**config.mk**
```make
export PLATFORM = ihp-sg13g2
export DESIGN_NAME = hamming74_frame_decoder
export DESIGN_NICKNAME = d
export VERILOG_FILES = /design/src/rtl/hamming74_frame_decoder.sv
export SDC_FILE = /design/constraint.sdc
export NUM_CORES = 1
export LEC_CHECK = 0
export BUFFER_PORTS_ARGS = -buffer_cell sg13g2_buf_2
export CORE_AREA = 25 25 114 117
export DETAILED_ROUTE_END_ITERATION = 16
export DIE_AREA = 0 0 139 142
export HOLD_SLACK_MARGIN = 0.02
export PLACE_DENSITY = 0.83
export SLEW_MARGIN = 40
export SYNTH_ARGS = -nofsm -noshare
export SYNTH_HDL_FRONTEND = slang
export SYNTH_SLANG_ARGS = --single-unit
export TNS_END_PERCENT = 1
```
**constraint.sdc**
```tcl
create_clock -name sys_clock -period 1.2 [get_ports sys_clock]
set_input_delay 0.12 -clock sys_clock [delete_from_list [all_inputs] [get_ports sys_clock]]
set_output_delay 0.12 -clock sys_clock [all_outputs]
set_load 0.005 [all_outputs]
```
**src/rtl/hamming74_frame_decoder.sv**
```systemverilog
// Hamming(7,4) frame decoder.
// Hunts the demodulated bit stream for the frame sync word, then deserializes
// CW_PER_FRAME codewords, corrects single-bit errors and emits one nibble per
// codeword. A saturating counter tracks how many codewords needed correction.
module hamming74_frame_decoder #(
    parameter logic [15:0] SYNC_WORD    = 16'b1010_1101,
    parameter int          SYNC_LEN     = 8,
    parameter int          CW_PER_FRAME = 4,
    parameter int          ERR_CNT_W    = 8
) (
    input  logic                 sys_clock,
    input  logic                 reset_original,
    input  logic                 io_bit_in,
    input  logic                 io_bit_valid,
    output logic [3:0]           io_output,
    output logic                 io_data_valid,
    output logic                 io_corrected,
    output logic                 io_frame_done,
    output logic                 io_locked,
    output logic [ERR_CNT_W-1:0] io_err_count
);

    typedef enum logic {
        HUNT = 1'b0,
        RECV = 1'b1
    } state_t;

    localparam logic [7:0] LAST_CW = 8'(CW_PER_FRAME - 1);

    state_t                 state_q,   state_d;
    logic [SYNC_LEN-1:0]    sync_q,    sync_d;
    logic [5:0]             cw_q,      cw_d;
    logic [2:0]             bit_cnt_q, bit_cnt_d;
    logic [7:0]             cw_cnt_q,  cw_cnt_d;
    logic [3:0]             out_q,     out_d;
    logic                   dv_q,      dv_d;
    logic                   corr_q,    corr_d;
    logic                   fd_q,      fd_d;
    logic [ERR_CNT_W-1:0]   err_q,     err_d;

    logic [SYNC_LEN:0]      sync_ext;
    logic [SYNC_LEN-1:0]    sync_shift;
    logic [4:0]             dec;

    // Decode a full codeword, vector bit 6 = c1 ... bit 0 = c7.
    // Returns {syndrome_nonzero, d3, d2, d1, d0}.
    function automatic logic [4:0] decode_cw(input logic [6:0] cw);
        logic       s1, s2, s4;
        logic [2:0] syn;
        logic [2:0] idx;
        logic [6:0] fixed;
        s1    = cw[6] ^ cw[4] ^ cw[2] ^ cw[0];
        s2    = cw[5] ^ cw[4] ^ cw[1] ^ cw[0];
        s4    = cw[3] ^ cw[2] ^ cw[1] ^ cw[0];
        syn   = {s4, s2, s1};
        fixed = cw;
        idx   = 3'd7 - syn;
        if (syn != 3'd0) begin
            fixed[idx] = ~fixed[idx];
        end
        // Data bits are c3, c5, c6, c7.
        return {(syn != 3'd0), fixed[4], fixed[2], fixed[1], fixed[0]};
    endfunction

    // Increment that sticks at all-ones instead of wrapping.
    function automatic logic [ERR_CNT_W-1:0] sat_inc(input logic [ERR_CNT_W-1:0] v);
        if (&v) begin
            return v;
        end
        return v + ERR_CNT_W'(1);
    endfunction

    assign sync_ext   = {sync_q, io_bit_in};
    assign sync_shift = sync_ext[SYNC_LEN-1:0];
    assign dec        = decode_cw({cw_q, io_bit_in});

    // Next-state logic: sync hunt, codeword deserialization and decode.
    always_comb begin
        state_d   = state_q;
        sync_d    = sync_q;
        cw_d      = cw_q;
        bit_cnt_d = bit_cnt_q;
        cw_cnt_d  = cw_cnt_q;
        out_d     = out_q;
        dv_d      = 1'b0;
        corr_d    = 1'b0;
        fd_d      = 1'b0;
        err_d     = err_q;

        case (state_q)
            HUNT: begin
                if (io_bit_valid) begin
                    if (sync_shift == SYNC_WORD[SYNC_LEN-1:0]) begin
                        // Clearing the sync register keeps payload bits from
                        // combining with the sync word later on.
                        state_d   = RECV;
                        sync_d    = '0;
                        bit_cnt_d = 3'd0;
                        cw_cnt_d  = 8'd0;
                        cw_d      = 6'd0;
                    end else begin
                        sync_d = sync_shift;
                    end
                end
            end
            RECV: begin
                if (io_bit_valid) begin
                    if (bit_cnt_q == 3'd6) begin
                        out_d     = dec[3:0];
                        dv_d      = 1'b1;
                        corr_d    = dec[4];
                        if (dec[4]) begin
                            err_d = sat_inc(err_q);
                        end
                        bit_cnt_d = 3'd0;
                        cw_d      = 6'd0;
                        if (cw_cnt_q == LAST_CW) begin
                            fd_d     = 1'b1;
                            state_d  = HUNT;
                            cw_cnt_d = 8'd0;
                            sync_d   = '0;
                        end else begin
                            cw_cnt_d = cw_cnt_q + 8'd1;
                        end
                    end else begin
                        cw_d      = {cw_q[4:0], io_bit_in};
                        bit_cnt_d = bit_cnt_q + 3'd1;
                    end
                end
            end
            default: begin
                state_d = HUNT;
            end
        endcase
    end

    // State and output registers with synchronous active-low reset.
    always_ff @(posedge sys_clock) begin
        if (!reset_original) begin
            state_q   <= HUNT;
            sync_q    <= '0;
            cw_q      <= 6'd0;
            bit_cnt_q <= 3'd0;
            cw_cnt_q  <= 8'd0;
            out_q     <= 4'd0;
            dv_q      <= 1'b0;
            corr_q    <= 1'b0;
            fd_q      <= 1'b0;
            err_q     <= '0;
        end else begin
            state_q   <= state_d;
            sync_q    <= sync_d;
            cw_q      <= cw_d;
            bit_cnt_q <= bit_cnt_d;
            cw_cnt_q  <= cw_cnt_d;
            out_q     <= out_d;
            dv_q      <= dv_d;
            corr_q    <= corr_d;
            fd_q      <= fd_d;
            err_q     <= err_d;
        end
    end

    assign io_output     = out_q;
    assign io_data_valid = dv_q;
    assign io_corrected  = corr_q;
    assign io_frame_done = fd_q;
    assign io_locked     = (state_q == RECV);
    assign io_err_count  = err_q;

endmodule

```
# Word-level counts from Yosys, hierarchy flattened
# Index checks and enable logic that the tools add are counted.
[word_totals]
ff_bits = 40
in_bits = 4
out_inout_bits = 16
word_cells = 88
[classes]
n_addsub = 4
n_lt_le_gt_ge = 2
n_eq_ne = 9
muxes = 42
bitwise_logic = 11
reduce_logical = 10
[op_table]
columns = ["op", "n"]
rows = [
  ["$mux W8", 6],
  ["$mux W7", 5],
  ["$mux W6", 4],
  ["$add A8 B1 Y8 const B", 2],
  ["$pmux W8 S2", 1],
  ["$mux W1", 14],
  ["$pmux W7 S2", 1],
  ["$mux W3", 4],
  ["$pmux W6 S2", 1],
  ["$reduce_and A4 Y1", 3],
  ["$reduce_and A3 Y1", 3],
  ["$xor A1 B1 Y1", 9],
  ["$eq A8 B2 Y1 const B", 1],
  ["$eq A8 B8 Y1 const B", 1],
  ["$ne A2 B2 Y1 const B", 4],
  ["$reduce_and A8 Y1", 1],
  ["$bwmux W7", 1],
  ["$pmux W3 S2", 1],
  ["$mux W5", 1],
  ["$reduce_and A5 Y1", 1],
  ["$lt A3 B4 Y1 const B", 1],
  ["$ne A2 B1 Y1 const B", 2],
  ["$add A3 B1 Y3 const B", 1],
  ["$bmux W1 S3", 1],
  ["other kinds (8)", 9],
]

# Logic depth before layout (Yosys ltp)
# Gate-level depths: netlist (run 1).
[logic_depth]
ltp_word = 10
mapped_depth = 7
mapped_depth_nobuf = 5

# Least setup slack after synthesis (run 1)
# No wires, ideal clock.
[synth_path]
path_type = "flip-flop to flip-flop"
start = "reg cw_q[3]"
end = "reg err_q[4], in the netlist io_err_count[4]"
setup_ns = 0.122
arrival_ns = 1.002
required_ns = 1.078
slack_ns = 0.076
path_stages_with_launch = 7
path_buffers = 1
synth_period_minus_slack_ns = 1.124
cell_sequence = "dfrbpq_1 xor2_1 xnor2_1 a21oi_2 buf_8 nor3_2 mux2_1"
[synth_between]
elab_chain_cells = 5
word_cells_on_any_way = 8
cone_classes = "bitwise: 6; reduce/logical: 2"
[synth_lines]
columns = ["item", "line_no", "text"]
rows = [
  ["start: declaration", "32", "logic [5:0] cw_q, cw_d;"],
  ["start signal: assignment", "153", "cw_q <= cw_d;"],
  ["$xor A1 B1 Y1, on equally long branches (3 in series)", "52, 53", ""],
  ["$reduce_bool A3 Y1 (*)", "62", "return {(syn != 3'd0), fixed[4], fixed[2], fixed[1], fixed[0]};"],
  ["$reduce_and A5 Y1 (no source line) (*)", "n/a", ""],
  ["end signal: assignment", "160", "err_q <= err_d;"],
  ["end: declaration", "39", "logic [ERR_CNT_W-1:0] err_q, err_d;"],
]
# Every way passes the cells marked *; elsewhere a longest branch is shown, timed or not.
# A chain may end at the register's enable or synchronous reset.

# Worst setup path after layout (run 1)
[layout_path]
start = "reg sync_q[2]"
end = "reg cw_q[2]"
[layout_between]
elab_chain_cells = 3
[layout_lines]
columns = ["item", "line_no", "text"]
rows = [
  ["start: declaration", "31", "logic [SYNC_LEN-1:0] sync_q, sync_d;"],
  ["start signal: assignment", "152", "sync_q <= sync_d;"],
  ["$eq A8 B8 Y1", "93", "if (sync_shift == SYNC_WORD[SYNC_LEN-1:0]) begin"],
  ["$ne A2 B2 Y1 (no source line)", "n/a", ""],
  ["$reduce_and A3 Y1 (no source line)", "n/a", ""],
]
# No other way between the ends.

==> flow_summary.rst, run 1 <==
.. list-table::
   :header-rows: 1

   * - Metric
     - Value
   * - Residual DRC count
     - 0
   * - Most frequent cell on the critical path
     - sg13g2_nor2b_2
   * - Count of final max-slew check failures
     - 0
   * - Number of inserted diodes
     - 0
   * - Hold Crit Class
     - primary input to register
   * - Post-Synthesis Cell Area
     - between 4000 and 5000 um2
   * - Peak clock frequency supported by timing
     - roughly 0.9 GHz
   * - Mean post-synth cell area
     - 16.82 um2
   * - First-pass GRT wire length
     - ~11000 um
   * - Sequential cell area fraction in the yosys report
     - 47.35%
   * - Outcome
     - complete, no violations
   * - Hold buffers post-CTS
     - 0
   * - Count of buffering cells on the critical path with inverters included
     - 1
   * - Hold_ws
     - 101.7 ps
   * - Data arrival, critical path
     - roughly 1200 ps
   * - Setup skew after layout
     - 6.143 ps
   * - Via total after detailed routing
     - 1862
   * - H-tree depth
     - 3
   * - Crit-path max FO
     - 7
   * - CP Capture Type
     - register
   * - Proportion of layout cells with a drive suffix above 1
     - between 10% and 20%
   * - Most frequent cells after synthesis
     - sg13g2_dfrbpq_1, sg13g2_a21oi_1, sg13g2_o21ai_1
   * - Most instantiated library cell after synthesis
     - sg13g2_dfrbpq_1
   * - Average vias per placed instance
     - 5.542
   * - Cell Count Post-Placement
     - 325
   * - Die X-Extent
     - ~140 um
   * - Total half-perimeter wirelength after legalization and detailed placement
     - approximately 5000 um
   * - VDD IR max
     - ~4.6 mV
   * - Pin slew with the least headroom to its limit
     - approximately 230 ps
   * - Top cell type by total area after synthesis
     - sg13g2_dfrbpq_1
   * - TritonRoute pass-1 iters
     - 4
   * - Leakage power figure
     - 0.1926 uW
   * - Delay of the slowest cell on the worst path
     - roughly 200 ps
   * - Clock tree root buffer cell
     - sg13g2_buf_4
   * - CTS clk-pin slew, worst paths
     - about 40 ps
   * - Maxcap violations
     - 0
   * - RSZ-0062 raised after global routing
     - true
   * - Routed length per instance
     - between 15 and 20 um
   * - Vias in the first global route
     - 1874
   * - Row count
     - 23
   * - Floorplan Core Area
     - about 7700 um2
   * - Max-fanout violation count
     - 0
   * - Cells after Synth
     - approximately 250
   * - Global Route Usage Sum
     - a little under 5%
   * - Final std cells w/o fill
     - 336
   * - Syn. warnings
     - 1
   * - CTS Buf Count
     - 9
   * - IO buf count
     - 19
   * - Number of well taps
     - 0
   * - Skew-Pair Late Insertion Delay
     - ~230 ps
   * - Element type at the critical path start
     - register
   * - Global route total overflow
     - 0
   * - Bufs on Longest Clock Path
     - 2
   * - Total die area
     - 19740 um2
   * - Synthesis-stage register bit count
     - 40
   * - CP max-delay cell
     - sg13g2_dfrbpq_1
   * - Portion of the clock cycle consumed by the worst path in the final layout
     - between 90% and 100%
   * - Dominant register cell in the synthesized netlist
     - sg13g2_dfrbpq_1
   * - Minimum clock period
     - 1130 ps
   * - Die extent in y
     - approximately 140 um
   * - Cell types with the largest area share after synthesis
     - sg13g2_dfrbpq_1, sg13g2_mux2_1, sg13g2_a21oi_1
   * - Kind of cell with the highest combined delay on the critical path
     - simple AND/OR/NAND/NOR gates
   * - Kind of critical path
     - register to register
   * - Clock Sinks
     - 40
   * - Area overhead of the layout relative to synthesis
     - 17.58%
   * - Total Nets Final
     - approximately 340
   * - Pin count of the biggest net entering global routing
     - 9
   * - Relative slew slack
     - approximately nine tenths
   * - Final hold violation count
     - 0
   * - Final weighted congestion in routability-driven placement
     - ~0.49
   * - Final setup violation count
     - 0
   * - List of cells traversed by the critical path
     - nor2b_2, and4_1, o21ai_1, buf_8, mux2_1, nor2b_2
   * - Unique masters post-synth
     - 36
   * - Overall routed net length
     - approximately 6500 um
   * - Antenna viol nets, final
     - 0
   * - Initial Utilization
     - 53.90%
   * - Power per unit of standard cell area
     - about 500 nW/um2
   * - Area fraction of the dominant cell type after synthesis
     - 47.35%
   * - CP Data Required Time
     - around 1300 ps
   * - TritonCTS clock tree
     - done
   * - Initial antenna violation count
     - 0
   * - Total I/O pin count
     - 20
   * - Number of design-rule violations left by the first detailed-router iteration
     - around 140
==> report_power, final <==
group / internal [uW] / switching [uW] / total (uW)
sequential: 1800 / 1.82 / 1810
combinational: 26.3 / 57.1 / 83.5
clock: 274 / 281 / 555
==> area by class of cell <==
class,instances,area [um2]
clock buffers,9,130.6
fillers,413,2812
inverters,13,72.58
multi-input cells,181,1952
flip-flops and latches,40,1965
tie cells,40,290.3
repair buffers,53,455.4
==> cell usage in the layout, fill, tap and decap left out, types with 4 or more instances in the layout <==
cell             instances
sg13g2_xnor2_1           9
sg13g2_xor2_1            6
sg13g2_inv_1            12
sg13g2_a21oi_1          20
sg13g2_mux2_1           11
sg13g2_buf_2            21
sg13g2_nand4_1           5
sg13g2_nand3b_1          5
sg13g2_tiehi            40
sg13g2_or3_1             6
sg13g2_nand2_1          15
sg13g2_buf_4             9
sg13g2_nor3_1            5
sg13g2_dfrbpq_1         37
sg13g2_and2_1            8
sg13g2_nand3_1          14
sg13g2_buf_1            30
sg13g2_nor2_1           18
sg13g2_a22oi_1           4
sg13g2_nor2b_1           8
sg13g2_o21ai_1          20
==> tightest hold or removal path, delay by kind of cell <==
kind	cells	cell delay (ps)
and+or+nand+nor	1	30
buffers and inverters	1	100
AOI/OAI and AO/OA	1	50
==> cells by family (layout without fill, tap and decap cells) <==
family | count (synthesis) | in the layout | synth area share (%)
xor gates and xnor gates | 15 | 15 | 5.261
muxes | 11 | 11 | 4.823
other | 1 | 40 | 0.1754
AOI/OAI and AO/OA | 50 | 50 | 11.75
DFF | 40 | 40 | 47.35
and+or+nand+nor | 105 | 105 | 24.60
buffers and inverters | 24 | 75 | 6.050
==> per-stage QoR <==
stage          setup slack [ps]  total power (uW)  setup TNS, ps  util, %  cell area (um2)
2_1_floorplan             75.80              1887              0        -             4422
3_3_place_gp              52.05              1904              0    60.99             4683
3_5_place_dp              28.79              1906              0    60.99             4683
4_1_cts                   21.10              2457              0    62.69             4814
5_1_grt                  -9.936              2525         -29.97    63.37             4866
6_report                  70.20              2445              0    63.37             4866
==> worst paths after layout <==
kind | start | to | slack, ps | cells after the start
max | sync_q[2] | cw_q[2] | 70 | 6
min | reset_original | cw_cnt_q[0] | 100 | 3
max reg2reg | sync_q[2] | cw_q[2] | 70 | 6
min reg2reg | cw_cnt_q[7] | cw_cnt_q[7] | 320 | 2
==> what timing repair did <==
action / 4_1_cts / 5_1_grt
setup buffers: 0 / 2
setup endpoints to repair: 0 / 20
endpoints found under the hold margin: 0 / 0
resized for setup: 0 / 11
==> flip-flops by register name, summed over array words and instances (netlist names) <==
register and cells:
io_output 4, sync_q 7, io_frame_done 1, io_err_count 8, io_locked 1, io_corrected 1, io_data_valid 1, cw_cnt_q 8
bit_cnt_q 3, cw_q 6
==> layer usage <==
layer | up-vias | wire length [um] | share of wire (%) | GRT usage (%)
Metal1 | 1032 | - | - | -
Metal2 | 811 | 3658 | 57 | 12.89
Metal3 | 19 | 2757 | 43 | 7.064
Metal4 | 0 | 54 | 0.83 | 0
Metal5 | - | 0 | 0 | 0
Note: power is estimated with default switching activity, not from simulation.
==> run 2, diff against run 1 <==
Settings changed: CORE_AREA 25 25 114 117 to 25 25 113 116, DIE_AREA 0 0 139 142 to 0 0 138 141, PLACE_DENSITY 0.83 to 0.81.
Clock period 1.2 ns to 1.4 ns, I/O delays scaled along.
==> run 2 against run 1 <==
Die area decreased by 1.4%. Worst hold slack better by 32 ps. Global-route usage is 0.10 points lower. Sequential power down 14%. Clock-buffer cell count unchanged. Critical path depth unchanged. Critical path type unchanged.
==> flow_summary.rst, run 2 (synthesis gave the netlist of run 1 again) <==
.. list-table::
   :header-rows: 1

   * - Metric
     - Value
   * - VDD IR max
     - 3.938 mV (was 4.630 mV)
   * - Hold buffers post-CTS
     - 0 (unchanged)
   * - Final setup violation count
     - 0 (unchanged)
   * - Pin slew with the least headroom to its limit
     - 373.8 ps (was 230.2 ps)
   * - Hold Crit Class
     - primary input to register (unchanged)
   * - Final weighted congestion in routability-driven placement
     - 0.4696 (was 0.4925)
   * - Pin count of the biggest net entering global routing
     - 9 (unchanged)
   * - Vias in the first global route
     - 1798 (was 1874)
   * - Overall routed net length
     - 6315 um (was 6470 um)
   * - Element type at the critical path start
     - register (unchanged)
   * - Post-placement worst setup slack
     - 107.4 ps (was 28.79 ps)
   * - Setup skew after layout
     - 5.662 ps (was 6.143 ps)
   * - Relative slew slack
     - 85.09% (was 90.82%)
   * - Total half-perimeter wirelength after legalization and detailed placement
     - 4931 um (was 5070 um)
   * - Portion of the clock cycle consumed by the worst path in the final layout
     - 92.46% (was 94.15%)
   * - Residual DRC count
     - 0 (unchanged)
   * - IO buf count
     - 19 (unchanged)
   * - Number of well taps
     - 0 (unchanged)
   * - Total die area
     - 19460 um2 (was 19740 um2)
   * - Crit-path max FO
     - 6 (was 7)
   * - Initial antenna violation count
     - 0 (unchanged)
   * - Via total after detailed routing
     - 1817 (was 1862)
   * - # fillers
     - 415 (was 413)
   * - Floorplan Core Area
     - 7595 um2 (was 7679 um2)
   * - CTS clk-pin slew, worst paths
     - 40 ps (about the same)
   * - RSZ-0062 raised after global routing
     - false (was true)
   * - Outcome
     - complete, no violations (unchanged)
   * - Average vias per placed instance
     - 5.750 (was 5.542)
   * - Kind of critical path
     - register to register (unchanged)
   * - Count of final max-slew check failures
     - 0 (unchanged)
   * - Least setup slack across all paths after layout
     - 105.6 ps (was 70.20 ps)
   * - Row count
     - 23 (unchanged)
   * - Global route total overflow
     - 0 (unchanged)
   * - TritonRoute pass-1 iters
     - 4 (unchanged)
   * - TritonCTS clock tree
     - done (unchanged)
   * - Placed instance area
     - 4521 um2 (was 4683 um2)
   * - WL Metal2
     - 3476 um (was 3658 um)
   * - Proportion of layout cells with a drive suffix above 1
     - 12.34% (was 15.18%)
   * - Metal3 routed wirelength
     - 2737 um (was 2757 um)
   * - Peak clock frequency supported by timing
     - 0.7725 GHz (was 0.8851 GHz)
   * - Minimum clock period
     - 1294 ps (was 1130 ps)
   * - Total I/O pin count
     - 20 (unchanged)
   * - Post-CTS setup repair buffer count
     - 0 (unchanged)
   * - Die extent in y
     - 141 um (was 142 um)
   * - Final core utilization
     - 61.25% (was 63.37%)
   * - Clock Sinks
     - 40 (unchanged)
   * - Final hold violation count
     - 0 (unchanged)
   * - Routed length per instance
     - 19.98 um (was 19.26 um)
   * - Detailed-routed wire length on Metal4
     - 101 um (was 54 um)
   * - Number of design-rule violations left by the first detailed-router iteration
     - 130 (was 143)
   * - Initial Utilization
     - 54.49% (was 53.90%)
   * - Overall power after layout
     - 2092 uW (was 2445 uW)
   * - Bufs on Longest Clock Path
     - 2 (unchanged)
   * - Area overhead of the layout relative to synthesis
     - 12.41% (was 17.58%)
   * - Total Nets Final
     - 322 (was 342)
   * - CTS Buf Count
     - 9 (unchanged)
   * - Summed negative setup slack over all endpoints
     - 0 ps (unchanged)
   * - CP Data Required Time
     - 1510 ps (was 1300 ps)
   * - Skew-Pair Late Insertion Delay
     - 230 ps (about the same)
   * - Maxcap violations
     - 0 (unchanged)
   * - Die X-Extent
     - 138 um (was 139 um)
   * - Number of inserted diodes
     - 0 (unchanged)
   * - CP Capture Type
     - register (unchanged)
   * - First-pass GRT wire length
     - 10440 um (was 10710 um)
   * - Global Route Usage Sum
     - 4.700% (was 4.804%)
   * - # resized after CTS
     - 0 (unchanged)
   * - Data arrival, critical path
     - 1400 ps (was 1230 ps)
   * - Leakage power figure
     - 0.1996 uW (was 0.1926 uW)
   * - Antenna viol nets, final
     - 0 (unchanged)
   * - Max-fanout violation count
     - 0 (unchanged)
   * - Area of all placed cells without fillers
     - 4652 um2 (was 4866 um2)
   * - Leading cell types in the layout, fill and taps excluded
     - sg13g2_dfrbpq_1, sg13g2_tiehi, sg13g2_a21oi_1, sg13g2_buf_2, sg13g2_o21ai_1 (was sg13g2_tiehi, sg13g2_dfrbpq_1, sg13g2_buf_1)
   * - Clock tree root buffer cell
     - sg13g2_buf_4 (unchanged)
   * - H-tree depth
     - 3 (unchanged)
   * - Power per unit of standard cell area
     - 449.7 nW/um2 (was 502.4 nW/um2)
==> run 2: stage by stage <==
stage	hold slack (ps)	instances
2_1_floorplan	246.4	285
3_3_place_gp	301.4	307
3_5_place_dp	301.3	307
4_1_cts	121.0	316
5_1_grt	115.7	316
6_report	133.6	316
==> run 2: cell type report <==
| type | count | area, um2 | area share [%] |
|---|---|---|---|
| clock buffer | 9 | 130.6 | 2.808 |
| tie | 40 | 290.3 | 6.240 |
| inverter | 13 | 72.58 | 1.560 |
| sequential | 40 | 1960 | 42.12 |
| multi-input combinational | 181 | 1921 | 41.30 |
| timing repair buffer | 33 | 277.6 | 5.967 |
==> run 2: worst max-delay path, stage by stage (launching register included) <==
cell             delay (ps)
sg13g2_dfrbpq_1         270
sg13g2_xnor2_1          180
sg13g2_xnor2_1          220
sg13g2_a21oi_2          100
sg13g2_buf_2            120
sg13g2_nor3_2           110
sg13g2_mux2_1           170
==> run 2: report_power, final <==
part	total, uW	switching [uW]	internal (uW)
clock	479	244	235
sequential	1550	1.50	1550
combinational	65.3	47.7	17.5
==> run 2: layer usage <==
metal,GRT usage (%),up-vias,part of all wire (%)
Metal3,7.110,21,43
Metal5,0,-,0
Metal2,12.34,806,55
Metal4,0,0,1.6
Metal1,-,990,-
==> run 2: final timing paths <==
path / from / end / slack (ps) / cells after the start
worst max register to register: cw_q[0] / io_err_count[2] / 110 / 6
worst min-delay path: reset_original / cw_cnt_q[0] / 130 / 3
worst min register to register: sync_q[6] / sync_q[6] / 310 / 2
worst max-delay path: cw_q[0] / io_err_count[2] / 110 / 6
==> run 3, diff against run 2 <==
Settings changed: ABC_AREA set to 1, CORE_AREA 25 25 113 116 to 25 25 111 114, DIE_AREA 0 0 138 141 to 0 0 136 139, MAX_ROUTING_LAYER set to Metal4.
==> run 3 against run 2 <==
Worst setup slack better by 24 ps. Critical path depth rose by 5. Via count up 5.5%. Clock-buffer cell count unchanged. Final cell count up 9.5%.
==> flow_summary.rst, run 3 <==
.. list-table::
   :header-rows: 1

   * - Metric
     - Value
   * - Outcome
     - complete, no violations (unchanged)
   * - Clock Sinks
     - 40 (unchanged)
   * - Least setup slack across all paths after layout
     - 129.7 ps (was 105.6 ps)
   * - Pin count of the biggest net entering global routing
     - 9 (unchanged)
   * - Maxcap violations
     - 0 (unchanged)
   * - Residual DRC count
     - 0 (unchanged)
   * - Detailed-routed wire length on Metal4
     - 213 um (was 101 um)
   * - Average vias per placed instance
     - 5.540 (was 5.750)
   * - CTS Buf Count
     - 9 (unchanged)
   * - TritonRoute pass-1 iters
     - 4 (unchanged)
   * - Syn. warnings
     - 1 (unchanged)
   * - Minimum clock period
     - 1270 ps (was 1294 ps)
   * - Die X-Extent
     - 136 um (was 138 um)
   * - Most instantiated library cell after synthesis
     - sg13g2_dfrbpq_1 (unchanged)
   * - Post-Synthesis Cell Area
     - 3946 um2 (was 4139 um2)
   * - Top cell type by total area after synthesis
     - sg13g2_dfrbpq_1 (unchanged)
   * - Number of inserted diodes
     - 0 (unchanged)
   * - Kind of critical path
     - register to register (unchanged)
   * - Total die area
     - 18900 um2 (was 19460 um2)
   * - Peak clock frequency supported by timing
     - 0.7872 GHz (was 0.7725 GHz)
   * - Element type at the critical path start
     - register (unchanged)
   * - Post-placement worst setup slack
     - 107.0 ps (was 107.4 ps)
   * - Total I/O pin count
     - 20 (unchanged)
   * - Most frequent cells after synthesis
     - sg13g2_dfrbpq_1, sg13g2_nand2_1, sg13g2_inv_1 (was sg13g2_dfrbpq_1, sg13g2_a21oi_1, sg13g2_o21ai_1)
   * - First-pass GRT wire length
     - 10840 um (was 10440 um)
   * - Global Route Usage Sum
     - 6.934% (was 4.700%)
   * - Global route total overflow
     - 0 (unchanged)
   * - Total Nets Final
     - 352 (was 322)
   * - TritonCTS clock tree
     - done (unchanged)
   * - Routed length per instance
     - 18.44 um (was 19.98 um)
   * - Skew-Pair Late Insertion Delay
     - 220 ps (was 230 ps)
   * - Proportion of layout cells with a drive suffix above 1
     - 15.32% (was 12.34%)
   * - Leading cell types in the layout, fill and taps excluded
     - sg13g2_tiehi, sg13g2_inv_1, sg13g2_nand2_1 (was sg13g2_dfrbpq_1, sg13g2_tiehi, sg13g2_a21oi_1, sg13g2_buf_2, sg13g2_o21ai_1)
   * - Cell types with the largest area share after synthesis
     - sg13g2_dfrbpq_1, sg13g2_a21oi_1, sg13g2_nand2_1 (was sg13g2_dfrbpq_1, sg13g2_mux2_1, sg13g2_a21oi_1)
   * - Mean post-synth cell area
     - 14.40 um2 (was 16.82 um2)
   * - Unique masters post-synth
     - 25 (was 36)
   * - Final hold violation count
     - 0 (unchanged)
   * - Crit-path max FO
     - 5 (was 6)
   * - Setup skew after layout
     - 4.045 ps (was 5.662 ps)
   * - Number of well taps
     - 0 (unchanged)
   * - Number of design-rule violations left by the first detailed-router iteration
     - 146 (was 130)
   * - Area overhead of the layout relative to synthesis
     - 15.77% (was 12.41%)
   * - Total half-perimeter wirelength after legalization and detailed placement
     - 5080 um (was 4931 um)
   * - Metal3 routed wirelength
     - 2958 um (was 2737 um)
   * - Die extent in y
     - 139 um (was 141 um)
   * - Bufs on Longest Clock Path
     - 2 (unchanged)
   * - Portion of the clock cycle consumed by the worst path in the final layout
     - 90.74% (was 92.46%)
   * - Count of final max-slew check failures
     - 0 (unchanged)
   * - Data arrival, critical path
     - 1360 ps (was 1400 ps)
   * - Hold buffers post-CTS
     - 0 (unchanged)
   * - VDD IR max
     - 3.468 mV (was 3.938 mV)
   * - Leakage power figure
     - 0.1911 uW (was 0.1996 uW)
   * - Final setup violation count
     - 0 (unchanged)
   * - IO buf count
     - 19 (unchanged)
   * - Pin slew with the least headroom to its limit
     - 257.6 ps (was 373.8 ps)
   * - Overall routed net length
     - 6380 um (was 6315 um)
   * - Cells after Synth
     - 274 (was 246)
   * - RSZ-0062 raised after global routing
     - true (was false)
   * - H-tree depth
     - 3 (unchanged)
   * - CTS clk-pin slew, worst paths
     - 40 ps (about the same)
   * - Final weighted congestion in routability-driven placement
     - 0.5800 (was 0.4696)
   * - Dominant register cell in the synthesized netlist
     - sg13g2_dfrbpq_1 (unchanged)
   * - Summed negative setup slack over all endpoints
     - 0 ps (unchanged)
   * - Power per unit of standard cell area
     - 464.4 nW/um2 (was 449.7 nW/um2)
   * - Area fraction of the dominant cell type after synthesis
     - 49.66% (was 47.35%)
   * - # fillers
     - 423 (was 415)
   * - Via total after detailed routing
     - 1917 (was 1817)
   * - Hold Crit Class
     - primary input to register (unchanged)
   * - WL Metal2
     - 3207 um (was 3476 um)
   * - Row count
     - 23 (unchanged)
   * - CP Capture Type
     - register (unchanged)
   * - Overall power after layout
     - 2122 uW (was 2092 uW)
   * - Initial Utilization
     - 53.13% (was 54.49%)
   * - Relative slew slack
     - 89.73% (was 85.09%)
   * - Vias in the first global route
     - 1896 (was 1798)
   * - Initial antenna violation count
     - 0 (unchanged)
   * - Clock tree root buffer cell
     - sg13g2_buf_4 (unchanged)
   * - Max-fanout violation count
     - 0 (unchanged)
   * - CP Data Required Time
     - 1490 ps (was 1510 ps)
   * - Synthesis-stage register bit count
     - 40 (unchanged)
   * - Antenna viol nets, final
     - 0 (unchanged)
   * - Most frequent standard cell in the layout excluding fill and tap cells
     - sg13g2_tiehi
   * - Sequential cell area fraction in the yosys report
     - 49.66% (was 47.35%)
   * - Floorplan Core Area
     - 7428 um2 (was 7595 um2)
==> run 3: cell count changes in the layout (fill, tap and decap cells not counted), sizes merged, moves of 5 or more <==
cell   before  now
nor2b      11    6
nand2      16   48
mux2       11    0
or3         6    0
and2        8    2
nor3        8   15
buf        42   37
inv        13   40
nor2       19   35
a21oi      23   33
==> run 3: final cells by class <==
cell class	count	area [um2]	share of cell area, %
inverter	40	228.6	5.004
tie	40	290.3	6.354
clock buffer	9	130.6	2.859
sequential	40	1965	43.01
multi-input combinational	189	1716	37.57
timing repair buffer	28	237.7	5.203
==> run 3: per-layer routing <==
layer,track usage (%),part of all wire (%),vias up
Metal3,8.330,46,43
Metal4,0,3.3,0
Metal2,12.13,50,854
Metal1,-,-,1020
Metal5,-,0,-
==> run 3: logic make-up after synthesis <==
kind of cell    count (synthesis)  synth area share (%)
xor+xnor                       10                 3.678
flops                          40                 49.66
other cells                     1                0.1839
compound gates                 52                 11.95
simple gates                  127                 27.77
buf+inv                        44                 6.759
==> run 3: path summary, 6_finish.rpt <==
| kind | slack [ps] | end | from | cells past startpoint |
|---|---|---|---|---|
| worst max-delay path | 130 | cw_cnt_q[4] | sync_q[4] | 11 |
| worst min-delay path | 130 | io_err_count[1] | reset_original | 3 |
| worst max register to register | 130 | cw_cnt_q[4] | sync_q[4] | 11 |
| worst min register to register | 310 | io_output[3] | io_output[3] | 2 |
==> run 3: where the power goes <==
part / switching [uW] / total (uW) / internal [uW]
Sequential: 6.34 / 1560 / 1560
Combinational: 57.1 / 77.6 / 20.5
Clock: 246 / 481 / 235
Total: 309 / 2120 / 1810
==> run 3: what timing repair did <==
| item | in CTS | in global routing |
|---|---|---|
| endpoints found under the setup margin | 0 | 7 |
| setup buffers | 0 | 0 |
| resized for setup | 0 | 4 |
==> run 3: worst max-delay path: stages, from the launching register on <==
cell	delay, ps
sg13g2_dfrbpq_1	220
sg13g2_nand2_1	80
sg13g2_nor3_2	70
sg13g2_and2_1	110
sg13g2_nand3_1	140
sg13g2_nand2_2	110
sg13g2_nand2_2	70
sg13g2_nor2_2	90
sg13g2_nand2_2	80
sg13g2_inv_1	50
sg13g2_nor2_1	40
sg13g2_nor3_1	80
==> run 3: through the flow <==
stage / hold slack (ps) / cells / instance area (um2) / util (%)
after floorplan: 225.6 / 313 / 4229 / -
after global placement: 291.4 / 337 / 4429 / 59.62
after detailed placement: 296.8 / 337 / 4429 / 59.62
after CTS: 118.5 / 346 / 4560 / 61.38
after global routing: 110.2 / 346 / 4569 / 61.50
final: 127.6 / 346 / 4569 / 61.50
